### src/rtl/gate_chk_sat_cnt.sv
// CNT_W-wide up counter with synchronous clear and saturation at all-ones.
module gate_chk_sat_cnt #(
    parameter int CNT_W = 8
) (
    input  logic             clk,
    input  logic             rst,
    input  logic             clr,
    input  logic             inc,
    output logic [CNT_W-1:0] cnt
);

    always_ff @(posedge clk or posedge rst) begin
        if (rst) begin
            cnt <= '0;
        end else if (clr) begin
            cnt <= '0;
        end else if (inc && (cnt != '1)) begin
            cnt <= cnt + CNT_W'(1);
        end
    end

endmodule

### config.mk
export PLATFORM = ihp-sg13g2
export DESIGN_NAME = gate_chk_sat_cnt
export DESIGN_NICKNAME = d
export VERILOG_FILES = /design/src/rtl/gate_chk_sat_cnt.sv
export SDC_FILE = /design/constraint.sdc
export NUM_CORES = 1
export LEC_CHECK = 0
export BUFFER_PORTS_ARGS = -buffer_cell sg13g2_buf_2
export CORE_AREA = 18 18 81 84
export DETAILED_ROUTE_END_ITERATION = 16
export DIE_AREA = 0 0 99 102
export SKIP_LAST_GASP = 1
export SYNTH_ARGS = -nofsm -noshare
export SYNTH_HDL_FRONTEND = slang
export SYNTH_SLANG_ARGS = --single-unit
### constraint.sdc
create_clock -name clk -period 0.9 [get_ports clk]
set_input_delay 0.135 -clock clk [delete_from_list [all_inputs] [get_ports clk]]
set_output_delay 0.135 -clock clk [all_outputs]
set_load 0.005 [all_outputs]
==> flow_metrics.py, run 1 <==
metrics = {
    "global_route": {
        "grt_pass1_wl_um": 2311,
        "antenna_found_initial": 0,
        "grt_start_max_net_pins": 9,
        "grt_usage_pct": 2.263,
        "grt_pass1_vias": 357,
        "grt_overflow": 0,
    },
    "routing": {
        "drc": 0,
        "first_pass_iters": 4,
        "ant_nets": 0,
        "wl_um": 1526,
        "drtIter0Drc": 50,
        "viasPerCell": 5.919,
        "dr_total_vias": 367,
        "wl_per_cell_um": 24.61,
    },
    "yosys": {
        "synth_area_um2": 722.1,
        "synth_compound_area_share_pct": 9.548,
        "muxShareOfSynthArea_pct": 0,
        "yosysWarnings": 1,
        "synth_top_area_share_pct": 54.27,
        "netlist_top_cells_count": "dfrbpq_1 (8), a21oi_1 (6), nor3_1 (6), inv_1 (5)",
        "synth.distinct_cells": 15,
        "synth_largest_area_cell": "dfrbpq_1",
        "synthSimpleGateAreaFrac_pct": 30.40,
        "synthXorXnorAreaFrac_pct": 2.010,
        "syn_nets": 47,
        "seq_area_frac_synth_pct": 54.27,
        "syn_inst": 43,
        "avgSynthCellArea_um2": 16.79,
        "synthFlopType": "dfrbpq_1",
        "synth_comb_area_leader": "simple AND/OR/NAND/NOR gates",
        "ys_seq_elements": 8,
        "synth.area.top_cells": "dfrbpq_1 (54%), a21oi_1 (7.5%), nor3_1 (7.5%), and4_1 (4.0%), inv_1 (3.8%)",
        "synth.most_common_cell": "dfrbpq_1",
    },
    "setup_path": {
        "r2r_end": "cnt[5]",
        "crit_type": "flop to flop",
        "cp_max_fo": 5,
        "reg2reg_depth": 3,
        "cp.arrival_ns": 0.86,
        "r2r_slack_ns": 0.06,
        "cp-end-kind": "flop",
        "crit_path_top_delay_cell": "and4_1",
        "path_cells": "and4_1 > nor3_1 > a221oi_1",
        "worstSetupStartpointType": "flop",
        "cp.required_ns": 0.91,
        "slowest_delay_ns": 0.25,
        "timing.rr.start": "cnt[5]",
    },
    "timing": {
        "skew_ns": 0.0009190,
        "setup_viol": 0,
        "max_freq_mhz": 1185,
        "tightest_slew_ns": 0.2019,
        "min_period_over_period_pct": 93.75,
        "drv_fanout": 0,
        "post-route-min-period_ns": 0.8438,
        "report.final.slew_viol_count": 0,
        "hold_viol": 0,
        "slew_headroom_pct": 91.95,
        "holdWs_ns": 0.1673,
    },
    "die": {
        "dieArea_um2": 10100,
        "dieWidth_um": 99,
        "core_um2": 4010,
        "num_io_pins": 12,
        "fp.dieH_um": 102,
        "n_tap_cell": 0,
        "rows": 17,
        "initial_utilization_pct": 18.01,
    },
    "clocking": {
        "clk_latency_ns": 0.15,
        "cts_buffers": 3,
        "clk_pin_slew_ns": 0.05,
        "cts.sinks": 8,
        "clock_path_buffers": 2,
        "cts_tree": "done",
        "htree_levels": 1,
        "root_buffer": "buf_2",
        "hold_buffers": 0,
    },
    "layout": {
        "fillCellCount": 293,
        "largest_reg_flops": 8,
        "drive_above_1_share_pct": 24.19,
        "layout.cells.non_filler": 62,
        "top_register": "cnt",
        "fin_nets": 68,
        "largestRegisters": "cnt (8)",
        "diodes": 0,
        "syn2layout_area_growth_pct": 22.61,
    },
    "hold_path": {
        "hold_depth": 2,
        "hold_end": "cnt[1]",
        "hold_path_class": "input port to flop",
        "min_from": "clr",
    },
    "power": {
        "finalPower_uw": 660.9,
        "ir_drop_mv": 2.960,
        "p_leak_uw": 0.1960,
        "power.density_nw_per_um2": 746.4,
    },
    "placement": {
        "dp.cells": 57,
        "port_buffers": 11,
        "dp_hpwl_um": 1167,
        "gp_congestion": 0.4543,
    },
    "job": {
        "drv_cap": 0,
    },
    "status": {
        "outcome": "completed",
    },
}
power by group:
| group | internal [uW] | switching, uW |
|---|---|---|
| Combinational | 13.6 | 18.2 |
| Sequential | 488 | 3.56 |
| Clock | 65.8 | 71.8 |
| Total | 567 | 93.5 |
worst max-delay path: cells and delay by family, from the launching register on:
kind	cells	cell delay [ns]
AO/OA/AOI/OAI	1	0.15
flip-flops	1	0.23
AND/OR/NAND/NOR	2	0.33
area by class of cell:
class	instances	area, um^2	share of cell area (%)
sequential	8	391.9	44.26
multi-input combinational	30	303.0	34.22
timing repair buffer	16	136.1	15.37
clock buffer	3	27.22	3.074
inverter	5	27.22	3.074
metal layers:
metal / share of wire [%] / wire, um / GRT usage, %
Metal5: 0 / 0 / 0
Metal3: 40 / 616 / 3.716
Metal4: 2.2 / 34 / 0
Metal2: 57 / 875 / 5.501
worst max path at each step:
stage	to	from	slack [ns]	depth (start not counted)
after floorplan	cnt[5]	cnt[1]	0.13	3
after global placement	cnt[5]	cnt[2]	0.09	3
after detailed placement	cnt[5]	cnt[2]	0.07	3
after CTS	cnt[5]	cnt[2]	0.05	3
after global routing	cnt[5]	cnt[2]	-0.03	3
final	cnt[5]	cnt[5]	0.06	3
cells by family after synthesis:
kind of cell	Yosys count
simple gates	22
buf+inv	5
flops	8
compound gates	7
xor+xnor	1
layout by cell type, fill, tap and decap left out, types with 2 or more instances in the layout:
master,n
buf_2,14
dfrbpq_1,8
a21oi_1,6
nor3_1,6
inv_1,5
buf_1,5
nand3_1,3
nor2_1,3
and3_1,2
and4_1,2
nand2_1,2
per-stage QoR:
step | util (%) | setup WS (ns) | instance area, um^2 | setup TNS, ns
2_1_floorplan | - | 0.1281 | 722.1 | 0
3_3_place_gp | 21.04 | 0.08788 | 843.7 | 0
3_5_place_dp | 21.04 | 0.07036 | 843.7 | 0
4_1_cts | 21.72 | 0.04885 | 870.9 | 0
5_1_grt | 22.08 | -0.03105 | 885.4 | -0.03105
6_report | 22.08 | 0.05621 | 885.4 | 0
timing repair:
| item | CTS | global route |
|---|---|---|
| endpoints found under the setup margin | 0 | 1 |
| resized for setup | 0 | 0 |
| setup buffers | 0 | 2 |
Note: power is estimated with default switching activity, not from simulation.
==> inputs of run 2 (changes only) <==
- MAX_ROUTING_LAYER: default -> Metal4
- SETUP_SLACK_MARGIN: default -> 0.1
==> run 2 against run 1 <==
Design area up 7.4%. Clock power about the same. Sequential power grew 0.8%. Clock skew hardly changed. Core utilization rose by 1.6 points. Critical path depth rose by 1. Register-to-register slack improved by 0.06 ns. Largest cell class unchanged.
==> flow_metrics.py, run 2 (synthesis results as in run 1) <==
metrics = {
    "clocking": {
        "cts.sinks": 8,
        "clk_latency_ns": 0.15,
        "htree_levels": 1,
        "clk_pin_slew_ns": 0.05,
        "root_buffer": "buf_2",
        "cts_tree": "done",
        "hold_buffers": 0,
        "clock_path_buffers": 2,
        "cts_buffers": 3,
    },
    "routing": {
        "drc": 0,
        "drtIter0Drc": 40,
        "viasPerCell": 6.061,
        "wl_per_cell_um": 23.71,
        "wl_um": 1565,
        "dr_total_vias": 400,
        "first_pass_iters": 4,
        "ant_nets": 0,
    },
    "layout": {
        "largest_reg_flops": 8,
        "syn2layout_area_growth_pct": 31.66,
        "largestRegisters": "cnt (8)",
        "diodes": 0,
        "top_register": "cnt",
        "final_common_cell": "buf_2",
        "drive_above_1_share_pct": 40.91,
        "finish.utilization_pct": 23.71,
        "fin_nets": 72,
        "layout_common_cells": "buf_2 (15), dfrbpq_2 (8), buf_1 (8)",
    },
    "global_route": {
        "grt_usage_pct": 3.125,
        "grt_pass1_vias": 369,
        "grt_start_max_net_pins": 9,
        "grt_pass1_wl_um": 2325,
        "grtUsagemetal3_pct": 3.716,
        "gr-usage-metal4_pct": 0,
        "top_usage_layer": "Metal2",
        "metal2_usage_pct": 5.501,
        "antenna_found_initial": 0,
        "grt_overflow": 0,
    },
    "setup_path": {
        "cp_max_fo": 6,
        "crit_start": "cnt[1]",
        "cp.arrival_ns": 0.81,
        "critical-path-top-delay-family": "simple AND/OR/NAND/NOR gates",
        "cp-end-kind": "flop",
        "crit_path_top_delay_cell": "and4_2",
        "path_buf_inv": 1,
        "worstSetupStartpointType": "flop",
        "cp.required_ns": 0.92,
        "path_cells": "and4_2 > buf_1 > a21oi_1 > nor3_1",
        "slowest_delay_ns": 0.22,
        "crit_type": "flop to flop",
        "timing.rr.start": "cnt[1]",
    },
    "die": {
        "dieWidth_um": 99,
        "num_io_pins": 12,
        "dieArea_um2": 10100,
        "fp.dieH_um": 102,
        "core_um2": 4010,
        "initial_utilization_pct": 18.01,
        "n_tap_cell": 0,
        "rows": 17,
    },
    "timing": {
        "tns_ns": 0,
        "hold_viol": 0,
        "post-route-min-period_ns": 0.7846,
        "skew_ns": 0.001127,
        "setup_viol": 0,
        "report.final.slew_viol_count": 0,
        "drv_fanout": 0,
        "slew_headroom_pct": 91.80,
        "max_freq_mhz": 1275,
        "rsz0062_at_grt": "true",
        "holdWs_ns": 0.1665,
        "min_period_over_period_pct": 87.18,
        "setup_ws_ns": 0.1154,
        "tightest_slew_ns": 0.2056,
    },
    "power": {
        "power.density_nw_per_um2": 700.4,
        "finalPower_uw": 665.9,
        "p_leak_uw": 0.1930,
        "ir_drop_mv": 1.515,
    },
    "hold_path": {
        "hold_path_class": "input port to flop",
        "min_from": "clr",
    },
    "placement": {
        "port_buffers": 11,
        "dp_slack_ns": 0.07036,
        "gp_congestion": 0.5589,
        "dp_hpwl_um": 1167,
    },
    "status": {
        "outcome": "completed",
    },
    "job": {
        "drv_cap": 0,
    },
}
## run 2: metal layers
layer	routed length (um)	part of all wire [%]	vias up
Metal1	-	-	210
Metal2	894	57	182
Metal3	635	41	8
Metal4	35	2.2	0
Metal5	0	0	-
## run 2: per-stage QoR
step                instance area, um^2  cells
finish                            950.7     66
global route                      950.7     66
CTS                               880.0     60
detailed placement                843.7     57
floorplan                         722.1     43
global placement                  843.7     57
## run 2: timing repair
action / CTS / global route
pin swaps: 2 / 3
resized for setup: 5 / 6
setup endpoints to repair: 3 / 6
setup buffers: 0 / 6
## run 2: final timing paths
kind | end | cells after the start | slack [ns]
setup / recovery | cnt[4] | 4 | 0.12
hold / removal | cnt[1] | 2 | 0.17
setup reg to reg | cnt[4] | 4 | 0.12
hold reg to reg | cnt[7] | 2 | 0.33
max in group asynchronous | cnt[6] | 2 | 0.53
min in group asynchronous | cnt[4] | 2 | 0.35
## run 2: layout make-up
class / instances / area (um^2)
multi-input combinational: 30 / 323.0
fill: 287 / 3059
timing repair buffer: 20 / 166.9
inverter: 5 / 27.22
sequential: 8 / 406.4
clock buffer: 3 / 27.22
## run 2: where the power goes
group	switching [uW]	total [uW]	internal (uW)
Combinational	18.5	32.9	14.4
Clock	72.0	138	65.8
Sequential	3.77	495	491
==> inputs of run 3 (changes only) <==
- PLACE_DENSITY_LB_ADDON: default -> 0.2
==> run 3 against run 2 <==
Wire length fell by 2.4%. Core utilization increased by 0.77 points. Register-to-register slack worse by 0.02 ns. Sequential power about the same. Maximum frequency down 2.4%. Critical endpoint is now cnt[5]. First-iteration DRC count is 33% lower. Clock skew increased by 0.0027 ns. Design area increased by 3.2%. Count of clock-buffer cells in the layout unchanged. Total power increased by 0.27%. Clock power is essentially flat.
==> flow_metrics.py, run 3 (synthesis results as in run 1) <==
metrics = {
    "status": {
        "outcome": "completed",
    },
    "timing": {
        "min_period_over_period_pct": 89.31,
        "setup_ws_ns": 0.09622,
        "hold_viol": 0,
        "tns_ns": 0,
        "slew_headroom_pct": 90.60,
        "drv_fanout": 0,
        "skew_ns": 0.003789,
        "post-route-min-period_ns": 0.8038,
        "tightest_slew_ns": 0.2358,
        "holdWs_ns": 0.1776,
        "report.final.slew_viol_count": 0,
        "rsz0062_at_grt": "true",
        "setup_viol": 0,
        "max_freq_mhz": 1244,
    },
    "global_route": {
        "grt_pass1_wl_um": 2491,
        "grt_overflow": 0,
        "antenna_found_initial": 0,
        "grt_pass1_vias": 415,
        "grt_start_max_net_pins": 9,
        "grt_usage_pct": 3.312,
    },
    "clocking": {
        "clk_latency_ns": 0.15,
        "cts_buffers": 3,
        "cts_tree": "done",
        "htree_levels": 1,
        "root_buffer": "buf_2",
        "clk_pin_slew_ns": 0.05,
        "clock_path_buffers": 2,
        "cts.sinks": 8,
    },
    "die": {
        "rows": 17,
        "dieArea_um2": 10100,
        "initial_utilization_pct": 18.01,
        "n_tap_cell": 0,
        "num_io_pins": 12,
        "fp.dieH_um": 102,
        "core_um2": 4010,
        "dieWidth_um": 99,
    },
    "placement": {
        "dp_slack_ns": 0.08338,
        "port_buffers": 11,
        "gp_congestion": 0.5915,
        "dp_hpwl_um": 1145,
        "place_area_um2": 860.0,
    },
    "setup_path": {
        "r2r_slack_ns": 0.1,
        "reg2reg_depth": 3,
        "critical-path-top-delay-family": "simple AND/OR/NAND/NOR gates",
        "cp_max_fo": 6,
        "r2r_end": "cnt[5]",
        "crit_path_top_delay_cell": "and4_2",
        "cp-end-kind": "flop",
        "crit_type": "flop to flop",
        "slowest_delay_ns": 0.22,
        "timing.rr.start": "cnt[2]",
        "cp.arrival_ns": 0.82,
        "worstSetupStartpointType": "flop",
        "path_buf_inv": 0,
        "path_cells": "and4_2 > nand3_1 > a221oi_1",
        "cp.required_ns": 0.92,
    },
    "power": {
        "swShare_pct": 14.55,
        "p_int_uw": 570.4,
        "seqPwrFrac_pct": 74.2,
        "p_leak_uw": 0.1886,
        "ir_drop_mv": 3.303,
        "comb_power_share_pct": 4.9,
        "p_sw_uw": 97.16,
        "p_clk_share_pct": 20.9,
        "power.density_nw_per_um2": 680.2,
    },
    "routing": {
        "wl_um": 1527,
        "ant_nets": 0,
        "dr_total_vias": 391,
        "wl_metal4_um": 0,
        "first_pass_iters": 3,
        "viasPerCell": 5.507,
        "drc": 0,
        "route.metal3.wl_um": 775,
        "wl_per_cell_um": 21.51,
        "drtIter0Drc": 27,
        "metal2Wirelength_um": 752,
    },
    "layout": {
        "largestRegisters": "cnt (8)",
        "diodes": 0,
        "final_common_cell": "buf_2",
        "syn2layout_area_growth_pct": 35.93,
        "finish.utilization_pct": 24.48,
        "fillCellCount": 295,
        "top_register": "cnt",
        "design_area_um2": 981.6,
        "fin_nets": 77,
        "largest_reg_flops": 8,
        "drive_above_1_share_pct": 33.80,
        "layout_common_cells": "buf_2 (15), buf_1 (13), inv_1 (5), a21oi_1 (5)",
    },
    "hold_path": {
        "hold_end": "cnt[7]",
        "hold_path_class": "input port to flop",
        "hold_depth": 2,
        "min_from": "clr",
    },
    "job": {
        "drv_cap": 0,
    },
}
==> run 3: changes by cell type in the layout (fill, tap and decap cells not counted), sizes merged <==
cell  previous run  this run
buf             23        28
==> run 3: worst reg2reg max path, stage by stage, from the launching register on <==
cell,delay [ns]
dfrbpq_2,0.21
and4_2,0.22
nand3_1,0.09
a221oi_1,0.14
==> run 3: worst max path at each step <==
| stage | from | to | slack (ns) | cells past startpoint |
|---|---|---|---|---|
| 6_report | cnt[2] | cnt[5] | 0.1 | 3 |
| 4_1_cts | cnt[0] | cnt[5] | 0.07 | 3 |
| 3_5_place_dp | cnt[2] | cnt[5] | 0.08 | 3 |
| 5_1_grt | cnt[2] | cnt[5] | 0.04 | 3 |
| 2_1_floorplan | cnt[1] | cnt[5] | 0.13 | 3 |
| 3_3_place_gp | inc | cnt[5] | 0.09 | 4 |
==> run 3: power groups by stage <==
stage               sequential (uW)  clock (uW)  combinational [uW]
floorplan                       500           0                10.6
global placement                499           0                32.1
detailed placement              499           0                32.0
CTS                             492         145                32.0
global route                    495         163                36.4
finish                          495         140                32.8
==> run 3: final cells by class <==
cell class              count  area (um^2)  share of cell area (%)
flip-flops and latches      8        399.2                   40.67
multi-input cells          30        324.8                   33.09
repair buffers             25        203.2                   20.70
clock buffers               3        27.22                   2.773
inverters                   5        27.22                   2.773
==> run 3: metrics by stage <==
step / power, uW / instances
4_1_cts: 669.3 / 67
3_3_place_gp: 531.4 / 59
6_report: 667.7 / 71
2_1_floorplan: 510.5 / 43
5_1_grt: 694.4 / 71
3_5_place_dp: 531.3 / 59
==> run 3: what timing repair did <==
item	in CTS	in global routing
hold buffers	0	0
pin swaps	2	7
setup buffers	5	4
gates cloned	0	0
endpoints found under the setup margin	1	7
gates resized for setup	1	7
==> run 3: metal layers <==
layer / share of wire, % / vias to the layer above / track usage (%)
Metal5: 0 / - / -
Metal4: 0 / 0 / 0
Metal3: 51 / 0 / 4.125
Metal2: 49 / 172 / 5.595
Metal1: - / 219 / -
